[src/rtl/credit_dispenser.sv]
// Credit dispenser: a saturating credit balance fed by loads and drained by
// withdrawal requests, each answered by a one-deep grant with a shortfall flag.
module credit_dispenser #(
  parameter int BAL_W = 16,
  parameter int AMT_W = 8   // must not exceed BAL_W
) (
  input  logic             clk,
  input  logic             rst,
  input  logic             load_valid,
  input  logic [BAL_W-1:0] load_value,
  output logic             load_ready,
  input  logic             req_valid,
  input  logic [AMT_W-1:0] req_amt,
  output logic             req_ready,
  output logic             grant_valid,
  output logic [AMT_W-1:0] grant_amt,
  output logic             grant_short,
  input  logic             grant_ready,
  output logic [BAL_W-1:0] balance,
  output logic [7:0]       short_cnt
);

  typedef enum logic [1:0] {IDLE, ACTIVE, GRANT} state_t;

  state_t           state_q, state_d;
  logic [BAL_W-1:0] balance_d;
  logic             grant_valid_d, grant_short_d;
  logic [AMT_W-1:0] grant_amt_d;
  logic [7:0]       short_cnt_d;

  logic             load_acc, req_acc, gnt_acc, is_short;
  logic [BAL_W-1:0] req_ext, g, load_add;

  function automatic logic [BAL_W-1:0] sat_add(input logic [BAL_W-1:0] a,
                                               input logic [BAL_W-1:0] b);
    logic [BAL_W:0] s;
    s = {1'b0, a} + {1'b0, b};
    return s[BAL_W] ? {BAL_W{1'b1}} : s[BAL_W-1:0];
  endfunction

  // Handshake readiness comes from state alone, never from inputs.
  assign load_ready = (state_q != GRANT);
  assign req_ready  = (state_q == ACTIVE);

  assign load_acc = load_valid && load_ready;
  assign req_acc  = req_valid && req_ready;
  assign gnt_acc  = grant_valid && grant_ready;

  // g <= balance by construction, so balance - g never wraps, and g <= req_amt
  // so it always fits in AMT_W bits.
  assign req_ext  = BAL_W'(req_amt);
  assign is_short = req_ext > balance;
  assign g        = is_short ? balance : req_ext;
  assign load_add = load_acc ? load_value : '0;

  always_comb begin
    state_d       = state_q;
    balance_d     = balance;
    grant_valid_d = grant_valid;
    grant_amt_d   = grant_amt;
    grant_short_d = grant_short;
    short_cnt_d   = short_cnt;
    case (state_q)
      IDLE: begin
        if (load_acc) begin
          balance_d = sat_add(balance, load_value);
          if (load_value != '0) state_d = ACTIVE;
        end
      end
      ACTIVE: begin
        if (req_acc) begin
          // Grant sized from the pre-edge balance; a same-edge load lands after.
          balance_d     = sat_add(balance - g, load_add);
          grant_valid_d = 1'b1;
          grant_amt_d   = g[AMT_W-1:0];
          grant_short_d = is_short;
          if (is_short && short_cnt != 8'hFF) short_cnt_d = short_cnt + 8'd1;
          state_d       = GRANT;
        end else if (load_acc) begin
          balance_d = sat_add(balance, load_value);
        end
      end
      GRANT: begin
        if (gnt_acc) begin
          grant_valid_d = 1'b0;
          state_d       = (balance == '0) ? IDLE : ACTIVE;
        end
      end
      default: state_d = IDLE;
    endcase
  end

  always_ff @(posedge clk or negedge rst) begin
    if (!rst) begin
      state_q     <= IDLE;
      balance     <= '0;
      grant_valid <= 1'b0;
      grant_amt   <= '0;
      grant_short <= 1'b0;
      short_cnt   <= 8'h00;
    end else begin
      state_q     <= state_d;
      balance     <= balance_d;
      grant_valid <= grant_valid_d;
      grant_amt   <= grant_amt_d;
      grant_short <= grant_short_d;
      short_cnt   <= short_cnt_d;
    end
  end

endmodule

[config.mk]
export PLATFORM = ihp-sg13g2
export DESIGN_NAME = credit_dispenser
export DESIGN_NICKNAME = d
export VERILOG_FILES = /design/src/rtl/credit_dispenser.sv
export SDC_FILE = /design/constraint.sdc
export NUM_CORES = 1
export LEC_CHECK = 0
export BUFFER_PORTS_ARGS = -buffer_cell sg13g2_buf_1
export CORE_AREA = 20 20 170 173
export DETAILED_ROUTE_END_ITERATION = 8
export DIE_AREA = 0 0 190 193
export SETUP_SLACK_MARGIN = 0.3
export SLEW_MARGIN = 20
export SYNTH_ARGS = -nofsm -noshare
export SYNTH_HDL_FRONTEND = slang
export SYNTH_SLANG_ARGS = --single-unit
[constraint.sdc]
create_clock -name clk -period 2.9 [get_ports clk]
set_input_delay 0.435 -clock clk [delete_from_list [all_inputs] [get_ports clk]]
set_output_delay 0.435 -clock clk [all_outputs]
set_load 0.01 [all_outputs]
==> flow_summary_export.csv, run 1 <==
group,metric,value,unit
status,outcome,"finished, violations left",
status,violated_checks,"negative setup slack",
synthesis,ys.warnings.count,1,
layout,layout_common_cells,"sg13g2_buf_1, sg13g2_o21ai_1, sg13g2_nand2_1, sg13g2_nor2_1, sg13g2_a21oi_1",
timing,setup_ws,-0.0331,ns
drt,detail-route-antenna-nets,0,
power,seq_power_share,28.5,%
floorplanning,placement_rows,39,
power,clock_network_fraction_of_design_power,11.0,%
synthesis,seq_area_frac_synth,20.0,%
clocking,tritoncts,"done",
timing,fanout_violations,0,
synthesis,synth_xor_xnor_area_share,8.39,%
clocking,tritoncts_num_sinks,36,
clocking,cts_buffers,9,
global_route,number_of_global_route_vias_before_repair,5558,
timing,slew_headroom,85.4,%
timing,worst-slew-pin-transition,0.366,ns
synthesis,synth.ff_latch_count,36,
timing,slew_viol_final,0,
global_route,grt_first_pass_wirelength,35.9,mm
timing,fin_crit,2.93,ns
setup_path,worst-setup-path-type,"in2reg",
job,timing.max_cap.violations,0,
layout,layout_commonest_cell,"sg13g2_buf_1",
clocking,cts_hold_repair.buffers,0,
setup_path,path_delay_family,"buffers and inverters",
global_route,grt_util_all_layers,8.39,%
drt,vias,5759,
power,p_sw_share,40.8,%
layout,fin_nets,961,
drt,iteration_0_drc_markers,254,
synthesis,yosys.cell_types.count,40,
clocking,clk-insertion-delay-late,0.17,ns
timing,achievable-frequency,341,MHz
floorplanning,dieArea,36700,um2
setup_path,critical_path.max_fanout,4,
layout,finish.cell_count_without_fillers,934,
placement,finalWeightedCongestion,0.514,
timing,rsz_0062_raised_after_global_routing,"yes",
synthesis,yosys_most_used_dff,"sg13g2_dfrbpq_1",
floorplanning,initial_core_util,40.0,%
synthesis,syn_area_per_cell,12.1,um2
placement,dp_hpwl,18.1,mm
setup_path,setup.worst_path.end_class,"register",
drt,total_routed_length,23.1,mm
timing,final_min_period_over_clock_period,101,%
drt,drt-wirelength-per-cell,24.8,um
synthesis,synth_comb_area_leader,"simple AND/OR/NAND/NOR gates",
timing,hold_violations,0,
layout,filler_cell_count,1427,
synthesis,netlist_area,8830,um2
power,comb_power_share,60.5,%
timing,finalSetupViolations,1,
power,p_int,2.01,mW
power,static-leakage-power,768,nW
power,switching_component_of_the_power,1.39,mW
setup_path,cp_num_cells,29,
setup_path,reg2reg_depth,28,
timing,worst_clock_skew_on_the_final_layout,0.00438,ns
layout,layout-drive-gt1-share,9.10,%
synthesis,synth_compound_gate_area_share,25.6,%
synthesis,synthesis.nets,761,
setup_path,worst_ep_required_time,2.94,ns
clocking,cts_root_buffer,"sg13g2_buf_8",
global_route,overflow,0,
global_route,antenna_found_initial,0,
synthesis,postSynthCellCount,732,
power,cellPowerDensity,327,nW/um2
drt,drt-vias-per-instance,6.17,
clocking,ctsLongestPathBuffers,2,
setup_path,critPathBufInv,18,
worst_hold_path,worstHoldPathType,"reg2reg",
setup_path,critical_path.max_stage_delay,0.20,ns
setup_path,critPathMostFrequentCell,"sg13g2_buf_1",
placement,dp_slack,-0.0927,ns
worst_hold_path,holdPathStages,2,
synthesis,synth_top_area_cell,"sg13g2_dfrbpq_1",
setup_path,worstSetupStartpointType,"input port",
floorplanning,num_tap_cells,0,
floorplanning,die_w,190,um
placement,post-place-cells,852,
synthesis,synth.top_cell.area_share,20.0,%
clocking,clk_pin_slew,0.03,ns
setup_path,crit_arrival,2.98,ns
synthesis,netlist_top_cells_area,"sg13g2_dfrbpq_1, sg13g2_o21ai_1, sg13g2_xnor2_1",
layout,area_delta_synth_final,17.7,%
layout,final_util,47.1,%
layout,number_of_diodes_added_for_antenna_fixing,0,
clocking,cts-htree-levels,3,
floorplanning,core_region_area,22100,um2
synthesis,synth_mux_area_share,3.31,%
placement,port-buffer-count,64,
synthesis,synth_simple_gate_area_share,29.8,%
floorplanning,pin_count,65,
drt,detail_route.drc_violations,0,
drt,detailedRoute.firstPassIterationCount,4,
global_route,grt_start_max_net_pins,9,
floorplanning,die_height,193,um
setup_path,crit_path_top_delay_cell,"sg13g2_nor4_2",
power,vdd.ir_drop.worst,4.56,mV
-- through the flow --
stage / setup TNS, ns / total power [mW] / hold WS (ns) / instance area [um2]
after global placement: -0.160 / 2.76 / 0.276 / 9360
after floorplan: 0 / 2.37 / 0.287 / 8870
after global routing: -0.862 / 3.64 / 0.306 / 10400
after detailed placement: -0.541 / 2.77 / 0.276 / 9360
after CTS: 0 / 3.29 / 0.283 / 10100
final: -0.0331 / 3.39 / 0.282 / 10400
-- tightest hold or removal path, cell delays in order (launching register included) --
cell and delay [ns]:
sg13g2_dfrbpq_1 0.18, sg13g2_nand2_1 0.04, sg13g2_o21ai_1 0.04
-- cell type report --
type / instances / area [um2] / area share, %
Clock buffer: 9 / 212 / 2.04
Clock inverter: 4 / 21.8 / 0.210
Inverter: 41 / 227 / 2.18
Multi-Input combinational cell: 584 / 6020 / 58.0
Sequential cell: 36 / 1770 / 17.0
Timing Repair Buffer: 260 / 2140 / 20.6
-- timing repair --
action                                  4_1_cts  5_1_grt
gates resized for setup                      25       31
setup buffers                                56       13
endpoints found under the setup margin       16       16
pin swaps                                    40       28
-- state kept, by name, indices dropped and copies added (netlist names) --
register and cells:
short_cnt 8, state_q 2, grant_amt 8, balance 16
grant_short 1, grant_valid 1
-- cell families (layout without fill, tap and decap cells) --
| group | count (synthesis) | count (layout) |
|---|---|---|
| xor gates and xnor gates | 51 | 51 |
| buffers and inverters | 112 | 314 |
| AOI/OAI and AO/OA | 218 | 218 |
| and+or+nand+nor | 299 | 299 |
| muxes | 16 | 16 |
| DFF | 36 | 36 |
-- power groups by stage --
stage          clock network (mW)  registers (mW)  logic [mW]
2_1_floorplan                   0           0.939        1.43
5_1_grt                     0.399           0.984        2.26
4_1_cts                     0.378           0.969        1.94
3_3_place_gp                    0           0.971        1.79
6_report                    0.373           0.969        2.05
3_5_place_dp                    0           0.970        1.80
-- routing by layer --
metal   up-vias  wire, um  track usage [%]
Metal1     2979         -                -
Metal2     2551     11100             20.1
Metal4        0      1330            0.546
Metal5        -         0                0
Metal3      229     10700             13.7
-- final timing paths --
path	slack, ns	endpoint	from
max	-0.03	balance[6]	req_amt[0]
min	0.28	grant_amt[2]	grant_amt[2]
max reg2reg	0	balance[6]	balance[0]
min reg2reg	0.28	grant_amt[2]	grant_amt[2]
max in group asynchronous	1.87	balance[9]	rst
min in group asynchronous	0.47	grant_amt[2]	rst
-- synth_stat cells (2+ instances only) --
cell             instances
sg13g2_mux2_1           15
sg13g2_or3_1             2
sg13g2_xor2_1            8
sg13g2_nor3_1           13
sg13g2_nand4_1          16
sg13g2_a221oi_1         26
sg13g2_buf_8            10
sg13g2_and2_1           17
sg13g2_a21oi_1          52
sg13g2_nand3b_1          4
sg13g2_nor4_1            7
sg13g2_a21o_1           21
sg13g2_nor4_2            2
sg13g2_or2_1             8
sg13g2_nand2b_2          2
sg13g2_nand2_1          69
sg13g2_or2_2             2
sg13g2_nor2_1           72
sg13g2_buf_16            2
sg13g2_nor2b_1          17
sg13g2_dfrbpq_1         36
sg13g2_a21oi_2           2
sg13g2_xnor2_1          43
sg13g2_buf_1            31
sg13g2_inv_1            39
sg13g2_inv_2             2
sg13g2_buf_2             8
sg13g2_nand3_1          30
sg13g2_a22oi_1          25
sg13g2_and3_1            3
sg13g2_or4_1             7
sg13g2_and4_1            3
sg13g2_buf_4            20
sg13g2_nand2b_1         22
sg13g2_o21ai_1          91
(Power assumes the default switching activity.)
==> run 2: changes to the inputs <==
--- a/config.mk
+++ b/config.mk
@@ -6,9 +6,9 @@
 export NUM_CORES = 1
 export LEC_CHECK = 0
 export BUFFER_PORTS_ARGS = -buffer_cell sg13g2_buf_1
-export CORE_AREA = 20 20 170 173
+export CORE_AREA = 24 24 174 177
 export DETAILED_ROUTE_END_ITERATION = 8
-export DIE_AREA = 0 0 190 193
+export DIE_AREA = 0 0 198 201
 export SETUP_SLACK_MARGIN = 0.3
 export SLEW_MARGIN = 20
 export SYNTH_ARGS = -nofsm -noshare
==> run 2 against run 1 <==
Net effect:
- the flow now finishes without violations
- sequential share of layout area increased by 0.42 points
- fmax rose by 5.4%
- routed wire length shrank 0.21%
- count of clock-buffer cells in the layout stayed put
- power shrank 1.5%
- final area fell by 2.2%
- flip-flop and latch count did not move
- largest power group unchanged
==> flow_summary_export.csv, run 2 (synthesis results as in run 1) <==
group,metric,value,unit
layout,max_flop_register,"balance",
placement,post-place-cells,856,
global_route,number_of_global_route_vias_before_repair,5667,
global_route,grt_start_max_net_pins,9,
setup_path,crit_path_cell_trace,"buf_16 > nand2b_2 > a21o_2 > xnor2_1 > buf_1 > nor4_2 > nor4_2 > a221oi_1 > o21ai_1 > a221oi_1 > buf_2 > or4_1 > and2_2 > mux2_1 > nand4_1 > xnor2_1 > mux2_1 > a22oi_1",
layout,finish.cell_count_without_fillers,915,
layout,layout.area.seq,1770,um2
power,vdd.ir_drop.worst,5.36,mV
clocking,cts_hold_repair.buffers,0,
timing,slew_viol_final,0,
timing,final_min_period_over_clock_period,95.9,%
setup_path,critPathBufInv,3,
drt,drt-vias-per-instance,6.29,
setup_path,worstReg2RegEnd,"balance[11]",
drt,iteration_0_drc_markers,295,
drt,drt-wirelength-per-cell,25.2,um
setup_path,path_delay_family,"simple AND/OR/NAND/NOR gates",
layout,layout_commonest_cell,"sg13g2_buf_1",
timing,finalSetupViolations,0,
job,timing.max_cap.violations,0,
setup_path,crit_path_top_delay_cell,"sg13g2_or4_1",
global_route,grt_util_all_layers,7.56,%
global_route,overflow,0,
layout,layout-drive-gt1-share,7.10,%
timing,slew_headroom,87.4,%
layout,multiInputGateArea,6000,um2
drt,detail_route.drc_violations,0,
setup_path,critical_path.reg2reg.startpoint,"balance[2]",
worst_hold_path,worstHoldPathType,"reg2reg",
drt,detailroute.wirelength.metal3,11.1,mm
worst_hold_path,holdPathStages,2,
drt,metal2Wirelength,11.0,mm
timing,worst-slew-pin-transition,0.316,ns
setup_path,critical_path.max_stage_delay,0.23,ns
global_route,grt_most_used_layer,"Metal2",
setup_path,setup.worst_path.end_class,"register",
clocking,tritoncts,"done",
setup_path,critical_path.max_fanout,5,
floorplanning,dieArea,39800,um2
setup_path,reg2reg_depth,17,
power,cellPowerDensity,329,nW/um2
power,static-leakage-power,782,nW
layout,number_of_diodes_added_for_antenna_fixing,0,
floorplanning,pin_count,65,
drt,detail-route-antenna-nets,0,
worst_hold_path,hold_start,"grant_amt[1]",
floorplanning,placement_rows,39,
drt,detailroute.wirelength.metal4,986,um
clocking,ctsLongestPathBuffers,2,
timing,rsz_0062_raised_after_global_routing,"yes",
layout,fin_nets,942,
global_route,grt_first_pass_wirelength,35.4,mm
layout,filler_cell_count,1422,
placement,finalWeightedCongestion,0.520,
floorplanning,core_region_area,22100,um2
clocking,cts-htree-levels,3,
global_route,gr-usage-metal4,0.0793,%
layout,layout_common_cells,"sg13g2_buf_1, sg13g2_o21ai_1, sg13g2_nand2_1",
setup_path,worst_ep_required_time,2.94,ns
timing,fin_crit,2.78,ns
floorplanning,die_w,198,um
status,outcome,"finished clean",
timing,worst_clock_skew_on_the_final_layout,0.00389,ns
setup_path,worstSetupStartpointType,"input port",
timing,achievable-frequency,360,MHz
setup_path,crit_arrival,2.82,ns
clocking,cts_buffers,9,
floorplanning,num_tap_cells,0,
clocking,clk-insertion-delay-late,0.17,ns
clocking,clk_pin_slew,0.03,ns
drt,vias,5759,
setup_path,regToRegSetupSlack,0.13,ns
layout,reg_top3,"balance (16), grant_amt (8), short_cnt (8)",
global_route,metal2_usage,17.4,%
drt,total_routed_length,23.1,mm
layout,flip_flop_count_of_the_largest_register_all_copies_and_words_added,16,
global_route,grt_metal3_use,13.2,%
floorplanning,die_height,201,um
worst_hold_path,min_delay_worst_endpoint,"grant_amt[1]",
global_route,antenna_found_initial,0,
clocking,tritoncts_num_sinks,36,
setup_path,worst-setup-path-type,"in2reg",
timing,hold_violations,0,
drt,detailedRoute.firstPassIterationCount,4,
floorplanning,initial_core_util,40.0,%
layout,area_delta_synth_final,15.1,%
timing,fanout_violations,0,
timing,hold-worst-slack,0.281,ns
setup_path,cp_num_cells,18,
placement,dp_hpwl,18.3,mm
clocking,cts_root_buffer,"sg13g2_buf_8",
placement,port-buffer-count,64,
[run 2: changes by cell type in the layout (fill, tap and decap cells not counted), moves of 2 or more]
cell / change
sg13g2_a21oi_1: +3
sg13g2_dfrbpq_2: +2
sg13g2_buf_8: -2
sg13g2_a21oi_2: -3
sg13g2_buf_4: -2
sg13g2_dfrbpq_1: -2
sg13g2_buf_2: -13
sg13g2_buf_1: -2
[run 2: cell type report]
type / count / area share, %
clock buffers: 9 / 2.09
repair buffers: 241 / 19.0
clock inverters: 4 / 0.214
multi-input cells: 584 / 59.0
flip-flops and latches: 36 / 17.4
inverters: 41 / 2.25
[run 2: how the worst max path moves through the flow]
stage                from     endpoint  slack [ns]
2_1_floorplan  req_amt[0]  balance[11]        0.11
3_3_place_gp   req_amt[2]   balance[3]       -0.11
3_5_place_dp   req_amt[0]   balance[3]       -0.09
4_1_cts        req_amt[0]  balance[11]        0.24
5_1_grt        balance[2]  balance[11]       -0.04
6_report       req_amt[0]  balance[11]        0.12
[run 2: through the flow]
stage / area (um2) / setup TNS (ns) / total power, mW / setup WS (ns) / util [%]
2_1_floorplan: 8870 / 0 / 2.37 / 0.114 / -
3_3_place_gp: 9410 / -0.634 / 2.77 / -0.109 / 42.6
3_5_place_dp: 9410 / -0.538 / 2.77 / -0.0911 / 42.6
4_1_cts: 9980 / 0 / 3.26 / 0.240 / 45.2
5_1_grt: 10200 / -0.0804 / 3.58 / -0.0432 / 46.0
6_report: 10200 / 0 / 3.34 / 0.118 / 46.0
[run 2: layer usage]
layer | vias up | share of wire, %
Metal1 | 2945 | -
Metal3 | 178 | 48
Metal5 | - | 0.095
Metal4 | 5 | 4.3
Metal2 | 2631 | 48
[run 2: repair_timing]
action,CTS,global route
setup buffers,31,15
pin swaps,27,19
gates resized for setup,20,14
setup endpoints to repair,16,16
[run 2: where the power goes]
part / total, mW / switching (mW) / internal, mW
clock network: 0.383 / 0.150 / 0.232
logic: 1.99 / 1.11 / 0.880
registers: 0.966 / 0.106 / 0.860
total: 3.34 / 1.37 / 1.97
[run 2: worst min-delay path, cell delays in order (launching register included)]
cell	delay (ns)
sg13g2_dfrbpq_1	0.18
sg13g2_nand2_1	0.04
sg13g2_o21ai_1	0.04
